**src/rtl/infs_pkg.sv**
```systemverilog
// Shared types and constants for the infs address router.
//   state_e    : router FSM states
//   ERR_DATA   : fill bit replicated across read data on error completions
//   ERR_CNT_W  : width of the saturating error counter
//   CNT_W      : width of the ack timeout counter (covers TIMEOUT up to 65535)
//   sat_inc    : saturating increment for the error counter
package infs_pkg;

    typedef enum logic [1:0] {
        StIdle    = 2'd0,
        StWaitAck = 2'd1,
        StDone    = 2'd2,
        StDrain   = 2'd3
    } state_e;

    localparam logic        ERR_DATA  = 1'b1;
    localparam int unsigned ERR_CNT_W = 8;
    localparam int unsigned CNT_W     = 16;

    function automatic logic [ERR_CNT_W-1:0] sat_inc(input logic [ERR_CNT_W-1:0] val);
        return (val == '1) ? val : val + ERR_CNT_W'(1);
    endfunction

endpackage

```
**src/rtl/infs_addr_decode.sv**
```systemverilog
// Combinational window decoder for the infs address router.
//   addr_i   : address to decode
//   base_i   : packed window bases, channel k at [k*ADDR_W +: ADDR_W]
//   mask_i   : packed compare masks, 1 = bit compared
//   onehot_o : selected channel, at most one bit set (lowest matching window)
//   hit_o    : some window matched
//   offset_o : addr_i & ~mask of the selected window, zero on a miss
module infs_addr_decode #(
    parameter int unsigned ADDR_W = 40,
    parameter int unsigned N_CH   = 2
) (
    input  logic [ADDR_W-1:0]      addr_i,
    input  logic [N_CH*ADDR_W-1:0] base_i,
    input  logic [N_CH*ADDR_W-1:0] mask_i,
    output logic [N_CH-1:0]        onehot_o,
    output logic                   hit_o,
    output logic [ADDR_W-1:0]      offset_o
);

    always_comb begin
        onehot_o = '0;
        hit_o    = 1'b0;
        offset_o = '0;
        // Scan downward so the lowest matching window overwrites any higher one.
        for (int k = N_CH - 1; k >= 0; k--) begin
            if (((addr_i ^ base_i[k*ADDR_W +: ADDR_W]) & mask_i[k*ADDR_W +: ADDR_W]) == '0) begin
                onehot_o    = '0;
                onehot_o[k] = 1'b1;
                hit_o       = 1'b1;
                offset_o    = addr_i & ~mask_i[k*ADDR_W +: ADDR_W];
            end
        end
    end

endmodule

```
**src/rtl/infs_addr_router.sv**
```systemverilog
// Registered address router: one four-phase target port fanned out to N_CH
// initiator channels selected by programmable base/mask windows.
//   CLK, RST        : clock, synchronous active-high reset
//   T_S_EX_REQ      : target request (level, four-phase)
//   T_S_ADDR/CMD/D_WR : target address, command, write data
//   T_S_EX_ACK      : target ack; T_S_D_RD and T_S_ERR are valid while it is high
//   I_S_EX_REQ      : per-channel request, at most one bit set
//   I_S_ADDR        : latched window offset of the selected channel
//   I_S_CMD/D_WR    : latched command and write data, broadcast to all channels
//   I_S_EX_ACK      : per-channel ack
//   I_S_D_RD        : per-channel read data, channel k at [k*DATA_W +: DATA_W]
//   ERR_CNT         : saturating count of error completions (miss or timeout)
module infs_addr_router
    import infs_pkg::*;
#(
    parameter int unsigned            ADDR_W  = 40,
    parameter int unsigned            DATA_W  = 8,
    parameter int unsigned            CMD_W   = 3,
    parameter int unsigned            N_CH    = 2,
    parameter logic [N_CH*ADDR_W-1:0] CH_BASE = '0,
    parameter logic [N_CH*ADDR_W-1:0] CH_MASK = '1,
    parameter int unsigned            TIMEOUT = 255
) (
    input  logic                   CLK,
    input  logic                   RST,
    input  logic                   T_S_EX_REQ,
    input  logic [ADDR_W-1:0]      T_S_ADDR,
    input  logic [CMD_W-1:0]       T_S_CMD,
    input  logic [DATA_W-1:0]      T_S_D_WR,
    output logic                   T_S_EX_ACK,
    output logic [DATA_W-1:0]      T_S_D_RD,
    output logic                   T_S_ERR,
    output logic [N_CH-1:0]        I_S_EX_REQ,
    output logic [ADDR_W-1:0]      I_S_ADDR,
    output logic [CMD_W-1:0]       I_S_CMD,
    output logic [DATA_W-1:0]      I_S_D_WR,
    input  logic [N_CH-1:0]        I_S_EX_ACK,
    input  logic [N_CH*DATA_W-1:0] I_S_D_RD,
    output logic [ERR_CNT_W-1:0]   ERR_CNT
);

    localparam logic [CNT_W-1:0]  TimeoutLast = CNT_W'(TIMEOUT - 1);
    localparam logic [DATA_W-1:0] ErrFill     = {DATA_W{ERR_DATA}};

    state_e                 state_q, state_d;
    logic [CNT_W-1:0]       cnt_q, cnt_d;
    logic [N_CH-1:0]        sel_q, sel_d;
    logic [N_CH-1:0]        ireq_q, ireq_d;
    logic [ADDR_W-1:0]      iaddr_q, iaddr_d;
    logic [CMD_W-1:0]       icmd_q, icmd_d;
    logic [DATA_W-1:0]      iwr_q, iwr_d;
    logic                   tack_q, tack_d;
    logic [DATA_W-1:0]      trd_q, trd_d;
    logic                   terr_q, terr_d;
    logic [ERR_CNT_W-1:0]   err_cnt_q, err_cnt_d;

    logic [N_CH-1:0]        dec_onehot;
    logic                   dec_hit;
    logic [ADDR_W-1:0]      dec_offset;
    logic [DATA_W-1:0]      sel_rd;
    logic                   sel_ack;
    logic                   err_entry;

    infs_addr_decode #(
        .ADDR_W (ADDR_W),
        .N_CH   (N_CH)
    ) u_decode (
        .addr_i   (T_S_ADDR),
        .base_i   (CH_BASE),
        .mask_i   (CH_MASK),
        .onehot_o (dec_onehot),
        .hit_o    (dec_hit),
        .offset_o (dec_offset)
    );

    // Only the latched channel's ack and read data are ever looked at.
    assign sel_ack = |(I_S_EX_ACK & sel_q);

    always_comb begin
        sel_rd = '0;
        for (int k = 0; k < N_CH; k++) begin
            if (sel_q[k]) begin
                sel_rd = sel_rd | I_S_D_RD[k*DATA_W +: DATA_W];
            end
        end
    end

    always_comb begin
        state_d   = state_q;
        cnt_d     = cnt_q;
        sel_d     = sel_q;
        ireq_d    = ireq_q;
        iaddr_d   = iaddr_q;
        icmd_d    = icmd_q;
        iwr_d     = iwr_q;
        tack_d    = tack_q;
        trd_d     = trd_q;
        terr_d    = terr_q;
        err_cnt_d = err_cnt_q;
        err_entry = 1'b0;

        unique case (state_q)
            StIdle: begin
                if (T_S_EX_REQ) begin
                    iaddr_d = dec_offset;
                    icmd_d  = T_S_CMD;
                    iwr_d   = T_S_D_WR;
                    cnt_d   = '0;
                    if (dec_hit) begin
                        sel_d   = dec_onehot;
                        ireq_d  = dec_onehot;
                        state_d = StWaitAck;
                    end else begin
                        // Unmapped: complete straight away with an error.
                        sel_d     = '0;
                        tack_d    = 1'b1;
                        terr_d    = 1'b1;
                        trd_d     = ErrFill;
                        err_entry = 1'b1;
                        state_d   = StDone;
                    end
                end
            end

            StWaitAck: begin
                // Ack is checked first so it wins a tie with the timeout.
                if (sel_ack) begin
                    ireq_d  = '0;
                    tack_d  = 1'b1;
                    terr_d  = 1'b0;
                    trd_d   = sel_rd;
                    state_d = StDone;
                end else if (cnt_q == TimeoutLast) begin
                    ireq_d    = '0;
                    tack_d    = 1'b1;
                    terr_d    = 1'b1;
                    trd_d     = ErrFill;
                    err_entry = 1'b1;
                    state_d   = StDone;
                end else begin
                    cnt_d = cnt_q + CNT_W'(1);
                end
            end

            StDone: begin
                if (!T_S_EX_REQ) begin
                    tack_d = 1'b0;
                    // Errored transactions never raised or lost their initiator
                    // handshake, so there is nothing to drain.
                    state_d = terr_q ? StIdle : StDrain;
                end
            end

            StDrain: begin
                if (!sel_ack) begin
                    state_d = StIdle;
                end
            end

            default: begin
                state_d = StIdle;
            end
        endcase

        if (err_entry) begin
            err_cnt_d = sat_inc(err_cnt_q);
        end
    end

    always_ff @(posedge CLK) begin
        if (RST) begin
            state_q   <= StIdle;
            cnt_q     <= '0;
            sel_q     <= '0;
            ireq_q    <= '0;
            iaddr_q   <= '0;
            icmd_q    <= '0;
            iwr_q     <= '0;
            tack_q    <= 1'b0;
            trd_q     <= '0;
            terr_q    <= 1'b0;
            err_cnt_q <= '0;
        end else begin
            state_q   <= state_d;
            cnt_q     <= cnt_d;
            sel_q     <= sel_d;
            ireq_q    <= ireq_d;
            iaddr_q   <= iaddr_d;
            icmd_q    <= icmd_d;
            iwr_q     <= iwr_d;
            tack_q    <= tack_d;
            trd_q     <= trd_d;
            terr_q    <= terr_d;
            err_cnt_q <= err_cnt_d;
        end
    end

    assign T_S_EX_ACK = tack_q;
    assign T_S_D_RD   = trd_q;
    assign T_S_ERR    = terr_q;
    assign I_S_EX_REQ = ireq_q;
    assign I_S_ADDR   = iaddr_q;
    assign I_S_CMD    = icmd_q;
    assign I_S_D_WR   = iwr_q;
    assign ERR_CNT    = err_cnt_q;

endmodule

```
**config.mk**
```make
export PLATFORM = ihp-sg13g2
export DESIGN_NAME = infs_addr_router
export DESIGN_NICKNAME = d
export VERILOG_FILES = /design/src/rtl/infs_pkg.sv /design/src/rtl/infs_addr_decode.sv /design/src/rtl/infs_addr_router.sv
export SDC_FILE = /design/constraint.sdc
export NUM_CORES = 1
export LEC_CHECK = 0
export ABC_AREA = 1
export ABC_CLOCK_PERIOD_IN_PS = 3900
export BUFFER_PORTS_ARGS = -buffer_cell sg13g2_buf_2
export CAP_MARGIN = 20
export CORE_AREA = 18 18 168 171
export DETAILED_ROUTE_END_ITERATION = 6
export DIE_AREA = 0 0 186 189
export GPL_TIMING_DRIVEN = 0
export PLACE_DENSITY_LB_ADDON = 0.25
export SYNTH_ARGS = -nofsm -noshare
export SYNTH_HDL_FRONTEND = slang
export SYNTH_HIERARCHICAL = 1
export SYNTH_SLANG_ARGS = --single-unit
```
**constraint.sdc**
```tcl
create_clock -name CLK -period 3.9 [get_ports CLK]
set_clock_uncertainty 0.2 [all_clocks]
set_input_delay 0.585 -clock CLK [delete_from_list [all_inputs] [get_ports CLK]]
set_output_delay 0.585 -clock CLK [all_outputs]
set_load 0.005 [all_outputs]
```
==> flow_summary.json, run 1 <==
{
  "crit_type": "input pin to flip-flop",
  "synth.ff_latch_count": 91,
  "finish.net_count": 1733,
  "io_pins": 143,
  "timing.final.max_slew_violations": 0,
  "drtIter0Drc": 434,
  "portBuffers": 142,
  "min_period_over_period": 0.588,
  "tap_cells": 0,
  "drive_above_1_share": 0.193,
  "outcome": "finished with violations",
  "synth_most_common_cell": "nor2_1",
  "htreeDepth": 4,
  "endpoint_kind": "flip-flop",
  "cts_sinks": 91,
  "highest_layer": "Metal5",
  "arrival_ns": 2.25,
  "clk_pin_slew_worst_paths_ns": 0.03,
  "die_w_um": 186,
  "cp_num_buf_inv": 6,
  "clockBufferDepth": 2,
  "setup-tns-final_ns": 0,
  "fmax_mhz": 436,
  "max-cap-violations": 0,
  "core-area_um2": 22600,
  "dp_hpwl_um": 24100,
  "grt_usage": 0.113,
  "cp_top_family": "simple AND/OR/NAND/NOR gates",
  "syn_area_um2": 13200,
  "num_vias": 7567,
  "root_buffer": "buf_8",
  "cts_setup_buffers": 0,
  "hold_violations": 0,
  "violations": "max-fanout violations",
  "rows": 40,
  "period_needed_ns": 2.29,
  "die_h_um": 189,
  "syn_to_final_growth_pct": 39.5,
  "crit_required_ns": 3.86,
  "drtAntennaViolNets": 0,
  "holdCritPathClass": "flip-flop to flip-flop",
  "ys_top_cells_by_area": "dfrbpq_1 34%, nor2_1 9.4%, nand2_2 8.0%",
  "gr-total-overflow": 0,
  "cts_resized": 0,
  "synth_cells": 1068,
  "grt_max_degree": 17,
  "viasPerCell": 4.55,
  "slowest_delay_ns": 0.14,
  "relSlewSlack": 0.876,
  "tightest_slew_ns": 0.311,
  "yosysTopAreaCellShare": 0.338,
  "drt_wl_total_um": 29400,
  "wl_metal2_um": 16900,
  "utilization": 0.812,
  "path_cells": "buf_2 -> xnor2_1 -> nor2b_1 -> nor2_1 -> nand2_1 -> nor2_2 -> nand3_1 -> nor2b_2 -> buf_8 -> buf_16 -> nand2b_1 -> inv_1 -> nand2_1 -> o21ai_1 -> buf_4 -> buf_1 -> nand2_2 -> nor2b_1 -> nor3_1",
  "power_mw": 3.20,
  "yosys.area.top_type": "dfrbpq_1",
  "cts_tree": "built",
  "post_drt_wl_per_cell_um": 17.7,
  "holdBufCountCts": 0,
  "grt_pass1_wl_um": 46100,
  "antenna_found_initial": 0,
  "grt_pass1_vias": 7161,
  "yosys_warnings": 4,
  "clk_latency_ns": 0.30,
  "setup_viol": 0,
  "worst_setup_path_start_kind": "input pin",
  "yosysSeqAreaShare": 0.338,
  "fanout_violations": 1,
  "diodes": 0,
  "rsz0062_at_grt": "no",
  "power.density_nw_per_um2": 174,
  "dr.pass1.iters": 4,
  "slowest_stage": "buf_1",
  "place_inst": 1642,
  "wl_metal4_um": 1400,
  "synth.distinct_cells": 30,
  "synth_common_cells": "171 x nor2_1, 141 x nand2_1, 119 x inv_1, 97 x nand2_2, 94 x o21ai_1",
  "fillerInstances": 1057,
  "route.detailed.drc": 0,
  "syn_area_per_cell_um2": 12.3,
  "crit_fanout": 8,
  "instances_no_fill": 1664,
  "die_area_um2": 35200,
  "p_leak_nw": 373,
  "dr_wl_metal3_um": 11000,
  "place_congestion": 0.505,
  "start_util": 0.582,
  "ys.flop_type": "dfrbpq_1",
  "peakVddDrop_mv": 4.32,
  "cts-buffers-inserted": 17
}
## logic make-up after synthesis
| family | count (synthesis) | share of synthesized area |
|---|---|---|
| other | 2 | 0.00110 |
| buffers and inverters | 177 | 0.125 |
| and+or+nand+nor | 598 | 0.388 |
| DFF | 91 | 0.338 |
| xor gates and xnor gates | 18 | 0.0198 |
| AOI/OAI and AO/OA | 182 | 0.129 |
## cells in the final DEF (no fill, tap or decap)
master    instances
tiehi           251
nor2_1          171
tielo           146
buf_2           142
nand2_1         141
inv_1           124
nand2_2          97
o21ai_1          94
dfrbpq_1         91
a21oi_1          80
nand3_1          78
buf_1            57
nor2b_1          33
buf_16           28
nor3_1           26
nor2_2           20
nand2b_1         20
inv_2            13
xnor2_1          11
a221oi_1          8
xor2_1            7
inv_4             7
nor2b_2           6
buf_8             4
buf_4             2
and2_1            2
and3_1            1
nand3b_1          1
nor3_2            1
nand4_1           1
inv_16            1
## per-layer routing
| metal | vias up | global-route usage |
|---|---|---|
| Metal3 | 248 | 0.154 |
| Metal2 | 3078 | 0.310 |
| Metal5 | - | 0 |
| Metal4 | 6 | 0.00261 |
| Metal1 | 4235 | - |
## power breakdown
group / total, mW / switching, mW / internal [mW]
Clock: 0.907 / 0.290 / 0.618
Sequential: 1.58 / 0.0676 / 1.51
Combinational: 0.708 / 0.435 / 0.273
Total: 3.20 / 0.792 / 2.40
## per-stage QoR
stage	hold slack [ns]	area, um^2	worst slack, ns
finish	0.0855	18400	1.61
global placement	0.0725	17300	1.51
detailed placement	0.0751	17600	1.36
global route	0.101	18400	1.49
floorplan	0.0721	16000	1.88
CTS	0.0865	18400	1.62
## worst paths after layout
check	from	endpoint	slack [ns]	depth (start not counted)
min	I_S_ADDR[12]	I_S_ADDR[12]	0.09	2
min reg2reg	I_S_ADDR[12]	I_S_ADDR[12]	0.09	2
max	T_S_ADDR[27]	ERR_CNT[0]	1.61	19
max reg2reg	sel_q[1]	T_S_D_RD[1]	2.03	11
## sequential cells by signal, indices dropped and copies added, names as in the netlist, 2 cells and up
name        flops
ERR_CNT         8
I_S_EX_REQ      2
sel_q           2
cnt_q          16
state_q         2
T_S_D_RD        8
I_S_CMD         3
I_S_ADDR       40
I_S_D_WR        8
## area by class of cell
type	count	area (um^2)	area share
inverters	140	853	0.0464
plain buffers	37	789	0.0429
clock buffers	17	749	0.0408
repair buffers	179	1560	0.0847
multi-input cells	798	7070	0.384
flip-flops and latches	91	4460	0.243
clock inverters	5	27.2	0.00148
tie cells	397	2880	0.157
## worst register-to-register path: cells and delay by family, from the launching register on
kind	cells	stage delay (ns)
flip-flops	1	0.19
buffers and inverters	4	0.48
AND/OR/NAND/NOR	5	0.46
AO/OA/AOI/OAI	2	0.39
(Power assumes the default switching activity.)
==> inputs of run 2 (changes only) <==
--- a/config.mk
+++ b/config.mk
@@ -5,13 +5,13 @@
 export SDC_FILE = /design/constraint.sdc
 export NUM_CORES = 1
 export LEC_CHECK = 0
-export ABC_AREA = 1
-export ABC_CLOCK_PERIOD_IN_PS = 3900
+export ABC_AREA = 0
+export ABC_CLOCK_PERIOD_IN_PS = 1950
 export BUFFER_PORTS_ARGS = -buffer_cell sg13g2_buf_2
 export CAP_MARGIN = 20
-export CORE_AREA = 18 18 168 171
+export CORE_AREA = 18 18 166 169
 export DETAILED_ROUTE_END_ITERATION = 6
-export DIE_AREA = 0 0 186 189
+export DIE_AREA = 0 0 184 187
 export GPL_TIMING_DRIVEN = 0
 export PLACE_DENSITY_LB_ADDON = 0.25
 export SYNTH_ARGS = -nofsm -noshare
==> constraint.sdc (replaced) <==
create_clock -name CLK -period 1.95 [get_ports CLK]
set_clock_uncertainty 0.2 [all_clocks]
set_input_delay 0.2925 -clock CLK [delete_from_list [all_inputs] [get_ports CLK]]
set_output_delay 0.2925 -clock CLK [all_outputs]
set_load 0.005 [all_outputs]
==> run 2 against run 1 <==
Net effect: the run ends with max-fanout violations, negative setup slack unresolved; combinational power increased by 7.6%; global-route usage decreased by 0.23 points; first-iteration DRC count decreased by 12%; register-to-register slack got worse by 1.9 ns; worst setup slack got worse by 1.6 ns; critical endpoint is now T_S_D_RD[5]; clock power increased by 100%; highest routed layer is now Metal4; final cell count decreased by 19%; non-clock buffer count increased by 42.
==> flow_summary.json, run 2 <==
{
  "outcome": "finished with violations",
  "violations": "max-fanout violations, negative setup slack",
  "period_needed_ns": 1.98,
  "start_util": 0.523,
  "grt_max_degree": 17,
  "path_cells": "buf_8 -> xor2_1 -> a22oi_1 -> nand4_1 -> nor4_2 -> nand2b_1 -> buf_8 -> buf_16 -> inv_8 -> or2_2 -> inv_2 -> a21oi_1 -> or3_1 -> buf_4 -> buf_4 -> a221oi_1",
  "setup-tns-final_ns": -0.197,
  "gr-total-overflow": 0,
  "layout_setup_ws_ns": -0.0318,
  "clockBufferDepth": 2,
  "clk_latency_ns": 0.31,
  "r2r_start": "state_q[0]",
  "drtIter0Drc": 383,
  "rows": 39,
  "peakVddDrop_mv": 8.65,
  "slowest_delay_ns": 0.20,
  "core-area_um2": 21700,
  "tap_cells": 0,
  "antenna_found_initial": 0,
  "num_vias": 6324,
  "drt_wl_total_um": 28200,
  "whs_ns": 0.0287,
  "post_drt_wl_per_cell_um": 21.0,
  "crit_type": "input pin to flip-flop",
  "cts_tree": "built",
  "dr.pass1.iters": 5,
  "max-cap-violations": 0,
  "io_pins": 143,
  "rrSetupSlack_ns": 0.14,
  "arrival_ns": 1.94,
  "cp_num_cells": 16,
  "die_h_um": 187,
  "syn_area_um2": 11400,
  "yosys.area.top_type": "dfrbpq_1",
  "dp_hpwl_um": 22400,
  "reg2reg_depth": 10,
  "syn_to_final_growth_pct": 47.4,
  "place_congestion": 0.504,
  "drive_above_1_share": 0.146,
  "endpoint": "T_S_D_RD[5]",
  "crit_required_ns": 1.91,
  "cts-buffers-inserted": 17,
  "synth_common_cells": "116 x nand2_1, 105 x a21oi_1, 91 x dfrbpq_1, 85 x xor2_1, 65 x inv_1",
  "crit_fanout": 8,
  "grt_pass1_vias": 6416,
  "layout_common_cells": "251 x tiehi, 139 x buf_2, 115 x nand2_1",
  "holdCritPathClass": "input pin to flip-flop",
  "yosysTopAreaCellShare": 0.393,
  "cp_top_family": "simple AND/OR/NAND/NOR gates",
  "hold_violations": 0,
  "syn_area_per_cell_um2": 14.6,
  "final_common_cell": "tiehi",
  "cts_sinks": 91,
  "synth.distinct_cells": 32,
  "grt_usage": 0.111,
  "fanout_violations": 1,
  "root_buffer": "buf_8",
  "timing.final.max_slew_violations": 0,
  "portBuffers": 141,
  "synth.ff_latch_count": 91,
  "relSlewSlack": 0.820,
  "crit_path_start": "T_S_ADDR[32]",
  "htreeDepth": 4,
  "cp_num_buf_inv": 7,
  "setup_viol": 12,
  "slowest_stage": "nand4_1",
  "endpoint_kind": "flip-flop",
  "route.detailed.drc": 0,
  "drtAntennaViolNets": 0,
  "ys.flop_type": "dfrbpq_1",
  "fmax_mhz": 505,
  "ys_top_cells_by_area": "dfrbpq_1 39%, xor2_1 11%, a21oi_1 8.4%",
  "die_w_um": 184,
  "diodes": 0,
  "rsz0062_at_grt": "yes",
  "largest_reg_flops": 40,
  "synth_cells": 775,
  "die_area_um2": 34400,
  "p_leak_nw": 406,
  "viasPerCell": 4.72,
  "tightest_slew_ns": 0.452,
  "worst_setup_path_start_kind": "input pin",
  "clk_pin_slew_worst_paths_ns": 0.03,
  "grt_pass1_wl_um": 43100,
  "worst_r2r_endpoint": "I_S_D_WR[3]",
  "min_period_over_period": 1.02,
  "finish.net_count": 1409,
  "yosys_warnings": 4,
  "power.density_nw_per_um2": 312,
  "synth_most_common_cell": "nand2_1",
  "yosysSeqAreaShare": 0.393
}
==> run 2: layer usage <==
layer / vias to the layer above / part of all wire / GRT usage / wire length [um]
Metal5: - / 0 / 0 / 0
Metal4: 0 / 0.036 / 0.00346 / 1020
Metal3: 155 / 0.39 / 0.159 / 11100
Metal2: 2672 / 0.57 / 0.298 / 16000
Metal1: 3497 / - / - / -
==> run 2: worst register-to-register path: cells and delay by family, from the launching register on <==
family	cells	stage delay, ns
AO/OA/AOI/OAI	1	0.11
flip-flops	1	0.16
buffers and inverters	6	0.78
AND/OR/NAND/NOR	3	0.40
==> run 2: repair_timing <==
action	CTS	global route
setup buffers	9	12
resized for setup	21	14
hold endpoints to repair	12	1
pin swaps	13	17
hold buffers	12	1
setup endpoints to repair	24	56
==> run 2: worst min path at each step <==
stage                 startpoint           to  slack, ns  depth (start not counted)
finish              I_S_D_RD[15]  T_S_D_RD[7]       0.03                          3
global route        I_S_D_RD[11]  T_S_D_RD[3]      0.002                          3
CTS                 I_S_D_RD[15]  T_S_D_RD[7]      0.003                          3
detailed placement   I_S_D_WR[0]  I_S_D_WR[0]       0.09                          2
global placement     I_S_ADDR[8]  I_S_ADDR[8]       0.09                          2
floorplan              cnt_q[15]    cnt_q[15]       0.08                          2
==> run 2: power by group <==
part / switching [mW] / internal (mW)
clock network: 0.576 / 1.24
logic: 0.438 / 0.324
registers: 0.0275 / 2.63
==> run 2: kinds of logic (layout without fill, tap and decap cells) <==
logic type,after synthesis,in the layout,share of synthesized area
muxes,5,5,0.00799
AOI/OAI and AO/OA,178,178,0.156
DFF,91,91,0.393
xor gates and xnor gates,95,95,0.122
buffers and inverters,109,345,0.0838
and+or+nand+nor,295,295,0.237
other,2,331,0.00128
==> run 2: area by class of cell <==
type / count / area, um^2
Inverter: 65 / 368
Sequential cell: 91 / 4460
Buffer: 44 / 639
Timing Repair Buffer: 214 / 2120
Fill cell: 1012 / 4990
Clock inverter: 5 / 27.2
Multi-Input combinational cell: 573 / 5970
Tie cell: 331 / 2400
Clock buffer: 17 / 749
==> run 2: stage by stage <==
stage	worst slack (ns)	cell area, um^2	std cells	total power [mW]	util
2_1_floorplan	-0.125	13800	1104	3.07	-
3_3_place_gp	-0.640	15100	1245	3.30	0.694
3_5_place_dp	-1.17	15400	1286	3.35	0.708
4_1_cts	-0.110	16600	1329	5.20	0.765
5_1_grt	-0.136	16700	1340	5.41	0.770
6_report	-0.0318	16700	1340	5.23	0.770
